[src/rtl/fib_stream_gen.sv]
// Additive-recurrence (Fibonacci-style) term generator with a valid/ready output stream.
// Define FIB_STREAM_GEN_SAT_EN to saturate terms at 2^W-1 instead of wrapping modulo 2^W.
module fib_stream_gen #(
  parameter int             W         = 8,
  parameter logic [W-1:0]   SEED0     = '0,
  parameter logic [W-1:0]   SEED1     = W'(1),
  parameter int             MAX_TERMS = 16
) (
  input  logic                                       clk,
  input  logic                                       rst,
  input  logic                                       start,
  input  logic                                       load,
  input  logic [W-1:0]                               seed0_in,
  input  logic [W-1:0]                               seed1_in,
  output logic                                       out_valid,
  input  logic                                       out_ready,
  output logic [W-1:0]                               out_data,
  output logic [((MAX_TERMS > 1) ? $clog2(MAX_TERMS) : 1)-1:0] term_idx,
  output logic                                       overflow,
  output logic                                       done
);

  // state  | meaning
  // S_IDLE | waiting for start or load, no term presented
  // S_RUN  | presenting term a at index idx
  // S_DONE | run complete, waiting for start or load
  localparam int IDX_W = (MAX_TERMS > 1) ? $clog2(MAX_TERMS) : 1;

  localparam logic [1:0] S_IDLE = 2'd0;
  localparam logic [1:0] S_RUN  = 2'd1;
  localparam logic [1:0] S_DONE = 2'd2;

  logic [1:0]     state;
  logic [W-1:0]   a;
  logic [W-1:0]   b;
  logic [IDX_W-1:0] idx;
  logic           ovf;
  logic [W:0]     sum;
  logic [W-1:0]   b_next;
  logic           hs;
  logic           last;

  assign sum  = {1'b0, a} + {1'b0, b};
  assign hs   = (state == S_RUN) && out_ready;
  assign last = (idx == IDX_W'(MAX_TERMS - 1));

`ifdef FIB_STREAM_GEN_SAT_EN
  assign b_next = sum[W] ? {W{1'b1}} : sum[W-1:0];
`else
  assign b_next = sum[W-1:0];
`endif

  always_ff @(posedge clk or negedge rst) begin
    if (!rst) begin
      state <= S_IDLE;
      a     <= SEED0;
      b     <= SEED1;
      idx   <= '0;
      ovf   <= 1'b0;
    end else if (load) begin
      // load wins over start and over a same-cycle handshake
      state <= S_RUN;
      a     <= seed0_in;
      b     <= seed1_in;
      idx   <= '0;
      ovf   <= 1'b0;
    end else if (start && (state != S_RUN)) begin
      state <= S_RUN;
      a     <= SEED0;
      b     <= SEED1;
      idx   <= '0;
      ovf   <= 1'b0;
    end else if (hs) begin
      if (last) begin
        state <= S_DONE;
      end else begin
        a   <= b;
        b   <= b_next;
        idx <= idx + 1'b1;
        ovf <= ovf | sum[W];
      end
    end
  end

  assign out_valid = (state == S_RUN);
  assign done      = (state == S_DONE);
  assign out_data  = a;
  assign term_idx  = idx;
  assign overflow  = ovf;

endmodule
[config.mk]
export PLATFORM = ihp-sg13g2
export DESIGN_NAME = fib_stream_gen
export DESIGN_NICKNAME = d
export VERILOG_FILES = /design/src/rtl/fib_stream_gen.sv
export SDC_FILE = /design/constraint.sdc
export NUM_CORES = 1
export LEC_CHECK = 0
export ABC_AREA = 1
export ABC_CLOCK_PERIOD_IN_PS = 2100
export BUFFER_PORTS_ARGS = -buffer_cell sg13g2_buf_2
export CAP_MARGIN = 5
export CORE_MARGIN = 20
export CORE_UTILIZATION = 35
export CTS_CLUSTER_DIAMETER = 50
export CTS_CLUSTER_SIZE = 7
export DETAILED_ROUTE_END_ITERATION = 16
export PLACE_DENSITY_LB_ADDON = 0.1
export SLEW_MARGIN = 20
export SYNTH_ARGS = -nofsm -noshare
export SYNTH_HDL_FRONTEND = slang
export SYNTH_SLANG_ARGS = --single-unit
export TNS_END_PERCENT = 5
[constraint.sdc]
create_clock -name clk -period 2.1 [get_ports clk]
set_input_delay 0.21 -clock clk [delete_from_list [all_inputs] [get_ports clk]]
set_output_delay 0.21 -clock clk [all_outputs]
set_load 0.02 [all_outputs]
[ihp-sg13g2_excerpts/config.mk]
# Excerpt of ihp-sg13g2/config.mk
# A value set with ?= is a default, which the design's own settings replace.
export DONT_USE_CELLS += \
sg13g2_lgcp_1 \
sg13g2_sighold \
sg13g2_slgcp_1 \
sg13g2_dfrbp_2
export CORE_MARGIN ?= 17.5
export PLACE_DENSITY ?= 0.65
export MIN_ROUTING_LAYER    ?= Metal2
export MAX_ROUTING_LAYER    ?= Metal5
[ihp-sg13g2_excerpts/tech.lef]
# Excerpt of ihp-sg13g2/lef/sg13g2_tech.lef
LAYER Metal2
  TYPE ROUTING ;
  DIRECTION VERTICAL ;
  PITCH 0.48 ;
  WIDTH 0.20 ;
END Metal2
LAYER Metal3
  TYPE ROUTING ;
  DIRECTION HORIZONTAL ;
  PITCH 0.42 ;
  WIDTH 0.20 ;
END Metal3
LAYER Metal4
  TYPE ROUTING ;
  DIRECTION VERTICAL ;
  PITCH 0.48 ;
  WIDTH 0.20 ;
END Metal4
LAYER Metal5
  TYPE ROUTING ;
  DIRECTION HORIZONTAL ;
  PITCH 0.42 ;
  WIDTH 0.20 ;
END Metal5
# Excerpt of ihp-sg13g2/lef/sg13g2_stdcell.lef
SITE CoreSite
  CLASS CORE ;
  SIZE 0.48 BY 3.78 ;
END CoreSite
[ihp-sg13g2_excerpts/setRC.tcl]
# Excerpt of ihp-sg13g2/setRC.tcl
# Resistance in kohm and capacitance in pF, per um of wire. Final timing uses extracted values instead.
set_layer_rc -layer Metal2 -resistance 2.53519E-03 -capacitance 1.69121E-04
set_layer_rc -layer Metal3 -resistance 1.54329E-03 -capacitance 1.82832E-04
set_layer_rc -layer Metal4 -resistance 6.31424E-04 -capacitance 1.66454E-04
set_layer_rc -layer Metal5 -resistance 6.84051E-04 -capacitance 8.57431E-05
set_wire_rc -signal -resistance 2.07259E-03 -capacitance 1.73072E-04
set_wire_rc -clock -resistance 2.48603E-03 -capacitance 1.44812E-04
[ihp-sg13g2_excerpts/cells.lib]
/* Excerpt of the cell library that the flow read, with its values unchanged. Cells: for some kinds
   of gate, the type with the most instances after synthesis (run 1). Some cells of the worst setup
   path after layout (run 1) are included. Delay tables are given for some arcs of that path, cut to
   the rows and columns near its slews and loads. Of an arc's conditions, only those that set its
   delay on the path are kept. Further tables are examples, with their first few index points only.
   Other cells, attributes and tables are omitted. */
/* ihp-sg13g2/lib/sg13g2_stdcell_typ_1p20V_25C.lib */
library (sg13g2_stdcell_typ_1p20V_25C) {
  delay_model : table_lookup;
  capacitive_load_unit (1,pf);
  leakage_power_unit : "1pW";
  time_unit : "1ns";
  voltage_unit : "1V";
  input_threshold_pct_fall : 50;
  input_threshold_pct_rise : 50;
  nom_temperature : 25;
  nom_voltage : 1.2;
  output_threshold_pct_fall : 50;
  output_threshold_pct_rise : 50;
  slew_lower_threshold_pct_fall : 20;
  slew_lower_threshold_pct_rise : 20;
  slew_upper_threshold_pct_fall : 80;
  slew_upper_threshold_pct_rise : 80;
  operating_conditions (sg13g2_stdcell_typ_1p20V_25C) {
    process : 1;
    temperature : 25;
    voltage : 1.2;
  }
  power_lut_template (POWER_7x7ds1) {
    variable_1 : input_transition_time;
    variable_2 : total_output_net_capacitance;
  }
  lu_table_template (TIMING_DELAY_7x7ds1) {
    variable_1 : input_net_transition;
    variable_2 : total_output_net_capacitance;
  }
  power_lut_template (passive_POWER_7x1ds1) {
    variable_1 : input_transition_time;
  }
  cell (sg13g2_a21oi_1) {
    area : 9.072;
    cell_leakage_power : 114.477;
    pin (Y) {
      direction : "output";
      function : "!((A1*A2)+B1)";
    }
    pin (A1) {
      direction : "input";
      capacitance : 0.00301392;
      rise_capacitance : 0.00298592;
      fall_capacitance : 0.00304192;
    }
    pin (A2) {
      direction : "input";
      capacitance : 0.00304949;
      rise_capacitance : 0.00309582;
      fall_capacitance : 0.00300316;
    }
    pin (B1) {
      direction : "input";
      capacitance : 0.00287829;
      rise_capacitance : 0.0029488;
      fall_capacitance : 0.00280779;
    }
  }
  cell (sg13g2_buf_1) {
    area : 7.2576;
    pin (X) {
      direction : "output";
      function : "A";
      timing () {
        related_pin : "A";
        timing_sense : positive_unate;
        timing_type : combinational;
        cell_rise (TIMING_DELAY_7x7ds1) {
          index_1 ("0.0186, 0.0966, 0.174, 0.3294");
          index_2 ("0.0234, 0.039, 0.0648, 0.108");
          values ( \
            "0.115315, 0.158891, 0.230819, 0.350969", \
            "0.149228, 0.192875, 0.26469, 0.385024", \
            "0.170779, 0.214343, 0.286279, 0.406452", \
            "0.202704, 0.246186, 0.317797, 0.437829" \
          );
        }
      }
    }
    pin (A) {
      direction : "input";
      capacitance : 0.00226339;
      rise_capacitance : 0.00229273;
      fall_capacitance : 0.00223405;
    }
  }
  cell (sg13g2_dfrbpq_1) {
    area : 48.9888;
    cell_leakage_power : 510.516;
    pin (Q) {
      direction : "output";
      function : "IQ";
      timing () {
        related_pin : "CLK";
        timing_sense : non_unate;
        timing_type : rising_edge;
        cell_rise (TIMING_DELAY_7x7ds1) {
          index_1 ("0.0186, 0.0966");
          index_2 ("0.001, 0.0234");
          values ( \
            "0.156312, 0.221556", \
            "0.193883, 0.259702" \
          );
        }
      }
    }
    pin (CLK) {
      direction : "input";
      capacitance : 0.00276968;
      rise_capacitance : 0.00296935;
      fall_capacitance : 0.00253673;
      internal_power () {
        rise_power (passive_POWER_7x1ds1) {
          index_1 ("0.0186, 0.0966, 0.174");
          values ( \
            "0.0110468, 0.0106605, 0.0106869" \
          );
        }
      }
    }
    pin (D) {
      direction : "input";
      capacitance : 0.00141962;
      rise_capacitance : 0.00140953;
      fall_capacitance : 0.00142972;
    }
    pin (RESET_B) {
      direction : "input";
      capacitance : 0.00508666;
      rise_capacitance : 0.00509659;
      fall_capacitance : 0.00507838;
    }
    ff (IQ,IQN) {
      clear : "RESET_B'";
      clocked_on : "CLK";
      next_state : "D";
    }
  }
  cell (sg13g2_inv_1) {
    area : 5.4432;
    cell_leakage_power : 63.0032;
    pin (Y) {
      direction : "output";
      function : "!(A)";
      timing () {
        related_pin : "A";
        timing_sense : negative_unate;
        timing_type : combinational;
        cell_rise (TIMING_DELAY_7x7ds1) {
          index_1 ("0.0186, 0.0966");
          index_2 ("0.001, 0.0234");
          values ( \
            "0.0205647, 0.0848969", \
            "0.0398334, 0.127379" \
          );
        }
      }
    }
    pin (A) {
      direction : "input";
      capacitance : 0.00286745;
      rise_capacitance : 0.0029192;
      fall_capacitance : 0.00281571;
    }
  }
  cell (sg13g2_nand2_1) {
    area : 7.2576;
    pin (Y) {
      direction : "output";
      function : "!(A*B)";
      timing () {
        related_pin : "B";
        timing_sense : negative_unate;
        timing_type : combinational;
        cell_fall (TIMING_DELAY_7x7ds1) {
          index_1 ("0.0186, 0.0966");
          index_2 ("0.001, 0.0234, 0.039");
          values ( \
            "0.0350609, 0.128175, 0.191859", \
            "0.0596944, 0.16506, 0.229528" \
          );
        }
      }
    }
    pin (A) {
      direction : "input";
      capacitance : 0.00288593;
      rise_capacitance : 0.00292764;
      fall_capacitance : 0.00284422;
    }
    pin (B) {
      direction : "input";
      capacitance : 0.00297812;
      rise_capacitance : 0.00309603;
      fall_capacitance : 0.0028602;
    }
  }
  cell (sg13g2_nand2_2) {
    area : 10.8864;
    cell_leakage_power : 160.595;
    pin (Y) {
      direction : "output";
      function : "!(A*B)";
    }
    pin (A) {
      direction : "input";
      capacitance : 0.00559162;
      rise_capacitance : 0.00568422;
      fall_capacitance : 0.00549903;
    }
    pin (B) {
      direction : "input";
      capacitance : 0.00571313;
      rise_capacitance : 0.00595231;
      fall_capacitance : 0.00547395;
    }
  }
  cell (sg13g2_o21ai_1) {
    area : 9.072;
    cell_leakage_power : 126.64;
    pin (Y) {
      direction : "output";
      function : "!((A1+A2)*B1)";
      timing () {
        related_pin : "B1";
        timing_sense : negative_unate;
        timing_type : combinational;
        when : "(!A1 * A2)";
        cell_rise (TIMING_DELAY_7x7ds1) {
          index_1 ("0.0186, 0.0966");
          index_2 ("0.001, 0.0234");
          values ( \
            "0.0262113, 0.103863", \
            "0.049992, 0.147256" \
          );
        }
      }
      internal_power () {
        related_pin : "B1";
        rise_power (POWER_7x7ds1) {
          index_1 ("0.0186, 0.0966, 0.174");
          index_2 ("0.001, 0.0234, 0.039");
          values ( \
            "0.00172614, 0.00224959, 0.00224182", \
            "0.00156982, 0.00200902, 0.00204874", \
            "0.00172095, 0.00186158, 0.00200056" \
          );
        }
      }
    }
    pin (A1) {
      direction : "input";
      capacitance : 0.00337155;
      rise_capacitance : 0.00346418;
      fall_capacitance : 0.00327892;
    }
    pin (A2) {
      direction : "input";
      capacitance : 0.0033406;
      rise_capacitance : 0.00352754;
      fall_capacitance : 0.00315366;
    }
    pin (B1) {
      direction : "input";
      capacitance : 0.00320963;
      rise_capacitance : 0.00329962;
      fall_capacitance : 0.00311964;
    }
  }
}
# Use of the excerpt's cells after synthesis (run 1)
synth_cell_usage:
  columns: ["cell_type", "n", "total_area_um2"]
  rows:
  - ["dfrbpq_1", 23, 1126.7]
  - ["o21ai_1", 19, 172.4]
  - ["inv_1", 18, 98.0]
  - ["a21oi_1", 16, 145.2]
  - ["nand2_2", 12, 130.6]
  - ["nand2_1", 11, 79.8]
  - ["buf_1", 5, 36.3]
  - ["other types (15)", 46, 498.4]
  - ["total", 150, 2287.4]

# Slew, load and delay along the final worst setup path (run 1)
# Extracted parasitics: loads include the wires, and delays are computed at the effective capacitance, not at the whole load.
layout_path_start:
  path_type: "reg-to-reg"
  launch_clk_at_ns: 0.1907
layout_arcs:
  columns: ["cell_type", "pins", "edge_in_out", "input_wire_delay_ns", "in_slew_ns", "fanout", "output_load_pF", "cell_delay_ns"]
  rows:
  - ["dfrbpq_1", "CLK to Q", "rise to rise", 0.0000, 0.0447, 4, 0.0135, 0.2055]
  - ["nand2_1", "B to Y", "rise to fall", 0.0001, 0.0636, 2, 0.0081, 0.0808]
  - ["inv_1", "A to Y", "fall to rise", 0.0001, 0.0625, 2, 0.0082, 0.0563]
  - ["nand2_1", "A to Y", "rise to fall", 0.0000, 0.0477, 1, 0.0039, 0.0518]
  - ["o21ai_1", "A2 to Y", "fall to rise", 0.0000, 0.0424, 4, 0.0158, 0.1731]
  - ["inv_1", "A to Y", "rise to fall", 0.0002, 0.1853, 2, 0.0096, 0.0913]
  - ["nor2_2", "B to Y", "fall to rise", 0.0000, 0.0651, 3, 0.0132, 0.0848]
  - ["buf_1", "A to X", "rise to rise", 0.0001, 0.0850, 8, 0.0346, 0.1750]
  - ["buf_1", "A to X", "rise to rise", 0.0003, 0.1465, 8, 0.0393, 0.2073]
  - ["a22oi_1", "B2 to Y", "rise to fall", 0.0004, 0.1656, 1, 0.0051, 0.0965]
  - ["o21ai_1", "B1 to Y", "fall to rise", 0.0000, 0.0819, 1, 0.0037, 0.0568]
layout_capture:
  arrival_ns: 1.4713
  t_required_ns: 2.1650
  path_slack_ns: 0.6936

==> impl_metrics.py, run 1 <==
metrics = {
    "timing": {
        "final.period_utilization_pct": 67.0,
        "fmax_mhz": 711,
        "drv_fanout": 0,
        "slew_viol_final": 0,
        "slew-limit-headroom_pct": 89.0,
        "fin_crit_ps": 1410,
        "clock_skew_ps": 3.75,
        "setup_viol": 0,
        "worstMarginPinSlew_ps": 277,
        "timing_hold_violations_final": 0,
        "rsz0062_at_grt": "false",
        "fin_tns_setup_ps": 0,
    },
    "drt": {
        "dr_total_vias": 1117,
        "remaining_drc_errors": 0,
        "firstDrtPassIters": 4,
        "antenna_left": 0,
        "routedWlPerCell_microns": 23.6,
        "routed_wl_mm": 4.63,
        "via_per_inst": 5.70,
        "drtIter0Drc": 34,
    },
    "critical_path": {
        "path_max_fanout": 8,
        "r2r_start": "term_idx[0]",
        "cp.arrival_ps": 1470,
        "rrSetupSlack_ps": 690,
        "start_kind": "register",
        "timing.rr.end": "b[0]",
        "rr_worst_depth": 10,
        "critPathRequiredTime_ps": 2160,
        "endpoint_kind": "register",
        "critPathKind": "reg2reg",
    },
    "outcome": {
        "status": "complete, no violations",
    },
    "finish": {
        "diodes": 0,
        "fill_cells": 396,
        "nets": 218,
        "syn_to_final_growth_pct": 18.9,
        "design_area_sq_um": 2720,
        "drive_above_1_share_pct": 29.1,
    },
    "yosys": {
        "syn_avg_cell_area_sq_um": 15.3,
        "syn_inst": 150,
        "yosys_warnings": 1,
        "syn-cell-area_sq_um": 2290,
        "synth-seq-cells": 23,
        "syn-num-nets": 171,
        "ys_types": 22,
        "synthTopCellsByArea": "dfrbpq_1, o21ai_1, a22oi_1",
        "synth_top_area_share_pct": 49.3,
        "yosysSeqAreaShare_pct": 49.3,
        "yosys.area.top_type": "dfrbpq_1",
    },
    "clock_tree": {
        "holdBufCountCts": 0,
        "numCtsBuffers": 5,
        "cts.clk_slew.worst_paths_ps": 50,
        "cts_tree": "done",
        "clock_latency_ps": 190,
        "cts_resized": 0,
        "htree_levels": 2,
        "clockBufferDepth": 2,
        "cts.sinks": 23,
        "root_buffer": "buf_4",
        "postCtsSetupBuffers": 0,
    },
    "die": {
        "fp.dieW_microns": 121,
        "die-area_sq_um": 14600,
        "die_h_microns": 121,
        "io_pins": 36,
        "rows": 20,
        "tap_cells": 0,
        "core_area_sq_um": 6100,
        "initial_utilization_pct": 37.5,
    },
    "global_routing": {
        "grt_pass1_wl_mm": 7.39,
        "grt_antenna_before_repair": 0,
        "grt_overflow": 0,
        "grt_pass1_vias": 1229,
        "grt_max_degree": 9,
        "grt_util_all_layers_pct": 4.72,
    },
    "pwr": {
        "power_density_nw_per_um2": 416,
        "leakagePower_nw": 220,
        "max-vdd-ir-drop_uv": 5480,
        "finalPower_mw": 1.13,
    },
    "placed_design": {
        "dp_hpwl_mm": 3.75,
        "place_area_sq_um": 2640,
        "gp_congestion": 0.506,
        "port_buffers": 35,
    },
    "flow_run": {
        "cap_violations": 0,
    },
    "hold_path": {
        "hold_path_class": "in2async",
    },
}
layout by cell type, fill, tap and decap left out, drive strengths merged, types with 3 or more instances in the layout:
cell type	instances
a21oi	17
a22oi	15
buf	50
dfrbpq	23
inv	21
nand2	23
nor2	9
nor2b	3
o21ai	19
xor2	6
Yosys cell counts (all sizes together):
library cell  count
nand2            23
nand4             1
xor2              6
xnor2             1
nor2              9
inv              20
buf               5
nor3              2
dfrbpq           23
o21ai            19
nor2b             3
nand2b            1
nand3             2
and2              1
a21oi            17
a22oi            15
a21o              2
worst max-delay path, cell delays in order (launching register included):
cell,delay [ps]
dfrbpq_1,210
nand2_1,80
inv_1,60
nand2_1,50
o21ai_1,170
inv_1,90
nor2_2,80
buf_1,170
buf_1,210
a22oi_1,100
o21ai_1,60
registers in the layout, indices dropped and copies added (netlist names):
name	cells
b	8
overflow	1
state	2
term_idx	4
out_data	8
layout make-up:
class                   instances  area [sq um]  share of cell area [%]
inverters                      20           127                    4.67
repair buffers                 45           390                    14.3
clock buffers                   5          72.6                    2.67
multi-input cells             102           998                    36.7
flip-flops and latches         23          1130                    41.4
clock inverters                 1          5.44                   0.200
cells by family after synthesis:
group	Yosys count	share of synthesized area (%)
compound gates	53	22.7
xor+xnor	7	4.44
buf+inv	25	7.14
flops	23	49.3
simple gates	42	16.4
worst max path at each step:
stage	start	end	slack (ps)
after floorplan	out_data[0]	overflow	860
after global routing	term_idx[1]	out_data[0]	520
after CTS	term_idx[0]	out_data[2]	690
after detailed placement	term_idx[0]	out_data[2]	710
final	term_idx[0]	b[0]	690
after global placement	term_idx[0]	b[1]	720
layer usage:
metal | vias up | wire length, microns | GRT usage, %
Metal1 | 618 | - | -
Metal2 | 491 | 2390 | 10.9
Metal3 | 8 | 2180 | 8.23
Metal4 | 0 | 58 | 0
Metal5 | - | 0 | 0
power breakdown:
group	switching [mW]	internal, mW
sequential	0.0383	0.661
combinational	0.148	0.0986
clock	0.0968	0.0893
per-stage QoR:
stage / cells / utilization (%) / setup WS (ps) / hold slack (ps)
floorplan: 150 / - / 859 / 301
global placement: 190 / 43.3 / 720 / 300
detailed placement: 190 / 43.3 / 712 / 306
CTS: 196 / 44.6 / 690 / 226
global route: 196 / 44.6 / 523 / 222
finish: 196 / 44.6 / 694 / 230
(Power assumes the default switching activity.)
==> inputs of run 2 (changes only) <==
ABC_CLOCK_PERIOD_IN_PS = 1300   (was 2100)
clock period = 1.3 ns   (was 2.1 ns; I/O delays follow)
==> run 2 against run 1 <==
  * First-iteration DRC count up 2.9%
  * Flip-flop and latch count unchanged
  * Sequential share of layout area down 1.8 points
  * Routed wire length up 3.0%
  * Utilization up 2.4 points
  * Register-to-register slack worse by 600 ps
  * Die area unchanged
  * Sequential power up 63%
  * Power up 64%
  * Count of clock-buffer cells in the layout unchanged
  * Critical path type unchanged
  * Critical endpoint is now b[5]
  * Largest cell class unchanged
  * Highest routed layer unchanged
==> impl_metrics.py, run 2 (synthesis gave the netlist of run 1 again) <==
metrics = {
    "outcome": {
        "status": "complete, no violations",
    },
    "critical_path": {
        "endpoint_kind": "register",
        "max_stage_delay_ps": 200,
        "start_kind": "register",
        "critPathRequiredTime_ps": 1360,
        "crit_buf_inv": 3,
        "crit_chain": "nand2_2 -> inv_2 -> nand2_1 -> o21ai_1 -> inv_1 -> nor2_2 -> buf_2 -> a21oi_1 -> a22oi_1",
        "crit_slowest_cell": "dfrbpq_2",
        "path_max_fanout": 6,
        "critPathKind": "reg2reg",
        "cp_top_family": "compound AO/OA/AOI/OAI gates",
        "cp.arrival_ps": 1260,
    },
    "timing": {
        "setup_viol": 0,
        "fin_crit_ps": 1200,
        "fmax_mhz": 831,
        "clock_skew_ps": 3.83,
        "drv_fanout": 0,
        "slew-limit-headroom_pct": 91.1,
        "worstMarginPinSlew_ps": 224,
        "fin_tns_setup_ps": 0,
        "fin_hold_ws_ps": 150,
        "timing_hold_violations_final": 0,
        "slew_viol_final": 0,
        "rsz0062_at_grt": "true",
        "final.period_utilization_pct": 92.6,
        "setup_slack_ps": 96.3,
    },
    "finish": {
        "fill_cells": 389,
        "design_area_sq_um": 2870,
        "final_cells": 209,
        "diodes": 0,
        "drive_above_1_share_pct": 32.5,
        "syn_to_final_growth_pct": 25.3,
        "final_common_cell": "buf_2",
        "finish.utilization_pct": 47.0,
        "nets": 231,
        "final_cell_mix": "buf_2, buf_1, o21ai_1, inv_1, dfrbpq_1",
    },
    "drt": {
        "firstDrtPassIters": 4,
        "route.metal3.wl_mm": 2.23,
        "wl_metal2_mm": 2.50,
        "remaining_drc_errors": 0,
        "routed_wl_mm": 4.77,
        "wl_metal4_microns": 35,
        "dr_total_vias": 1179,
        "antenna_left": 0,
        "via_per_inst": 5.64,
        "drtIter0Drc": 35,
        "routedWlPerCell_microns": 22.8,
    },
    "clock_tree": {
        "cts.sinks": 23,
        "root_buffer": "buf_4",
        "clockBufferDepth": 2,
        "clock_latency_ps": 190,
        "cts.clk_slew.worst_paths_ps": 50,
        "cts_tree": "done",
        "numCtsBuffers": 5,
        "htree_levels": 2,
    },
    "placed_design": {
        "dp_hpwl_mm": 3.78,
        "place_area_sq_um": 2650,
        "gp_congestion": 0.507,
        "port_buffers": 35,
        "dp_cells": 191,
        "dp_slack_ps": 37.5,
    },
    "pwr": {
        "leakagePower_nw": 214,
        "finalPower_mw": 1.86,
        "power_density_nw_per_um2": 649,
        "max-vdd-ir-drop_uv": 8840,
    },
    "die": {
        "io_pins": 36,
        "core_area_sq_um": 6100,
        "tap_cells": 0,
        "rows": 20,
        "initial_utilization_pct": 37.5,
        "die-area_sq_um": 14600,
        "fp.dieW_microns": 121,
        "die_h_microns": 121,
    },
    "hold_path": {
        "hold_path_class": "in2reg",
    },
    "global_routing": {
        "grt_overflow": 0,
        "grt_antenna_before_repair": 0,
        "grt_util_all_layers_pct": 4.57,
        "grt_max_degree": 9,
        "grt_pass1_vias": 1249,
        "grt_pass1_wl_mm": 7.37,
    },
    "flow_run": {
        "cap_violations": 0,
    },
}
==> run 2: cell types whose count changed in the layout (fill, tap and decap cells not counted) <==
cell / delta
buf_1: +10
buf_2: +1
buf_8: +2
dfrbpq_1: -5
dfrbpq_2: +5
inv_1: -1
inv_2: +1
nand2_1: -1
nand2_2: +1
nor2_1: -1
nor2_2: +1
==> run 2: power by group <==
| part | total, mW | switching (mW) | internal, mW |
|---|---|---|---|
| combinational | 0.427 | 0.247 | 0.180 |
| sequential | 1.14 | 0.0635 | 1.07 |
| clock | 0.297 | 0.153 | 0.144 |
==> run 2: path summary, 6_finish.rpt <==
check,startpoint,endpoint,slack (ps),cells past startpoint
hold reg to reg,overflow,overflow,320,2
hold / removal,seed1_in[7],b[7],150,3
min in group asynchronous,rst,out_data[7],170,1
setup / recovery,term_idx[0],b[5],100,9
max in group asynchronous,rst,b[1],840,2
setup reg to reg,term_idx[0],b[5],100,9
==> run 2: routing by layer <==
metal	GRT usage, %	part of all wire (%)	vias to the layer above
Metal1	-	-	646
Metal2	10.6	52	525
Metal3	7.93	47	8
Metal4	0	0.73	0
Metal5	0	0	-
==> run 2: final cells by class <==
cell class	count	area, sq um	area share (%)
multi-input cells	102	1010	35.1
clock buffers	5	72.6	2.53
flip-flops and latches	23	1140	39.6
inverters	20	129	4.49
repair buffers	58	519	18.1
clock inverters	1	5.44	0.190
==> run 2: timing repair <==
item / in CTS / in global routing
setup buffers: 0 / 12
hold buffers: 0 / 0
gates resized for setup: 0 / 13
setup endpoints to repair: 0 / 16
==> run 2: worst register-to-register path: stages (launching register included) <==
cell,delay (ps)
dfrbpq_2,200
nand2_2,60
inv_2,40
nand2_1,50
o21ai_1,180
inv_1,90
nor2_2,180
buf_2,150
a21oi_1,40
a22oi_1,90
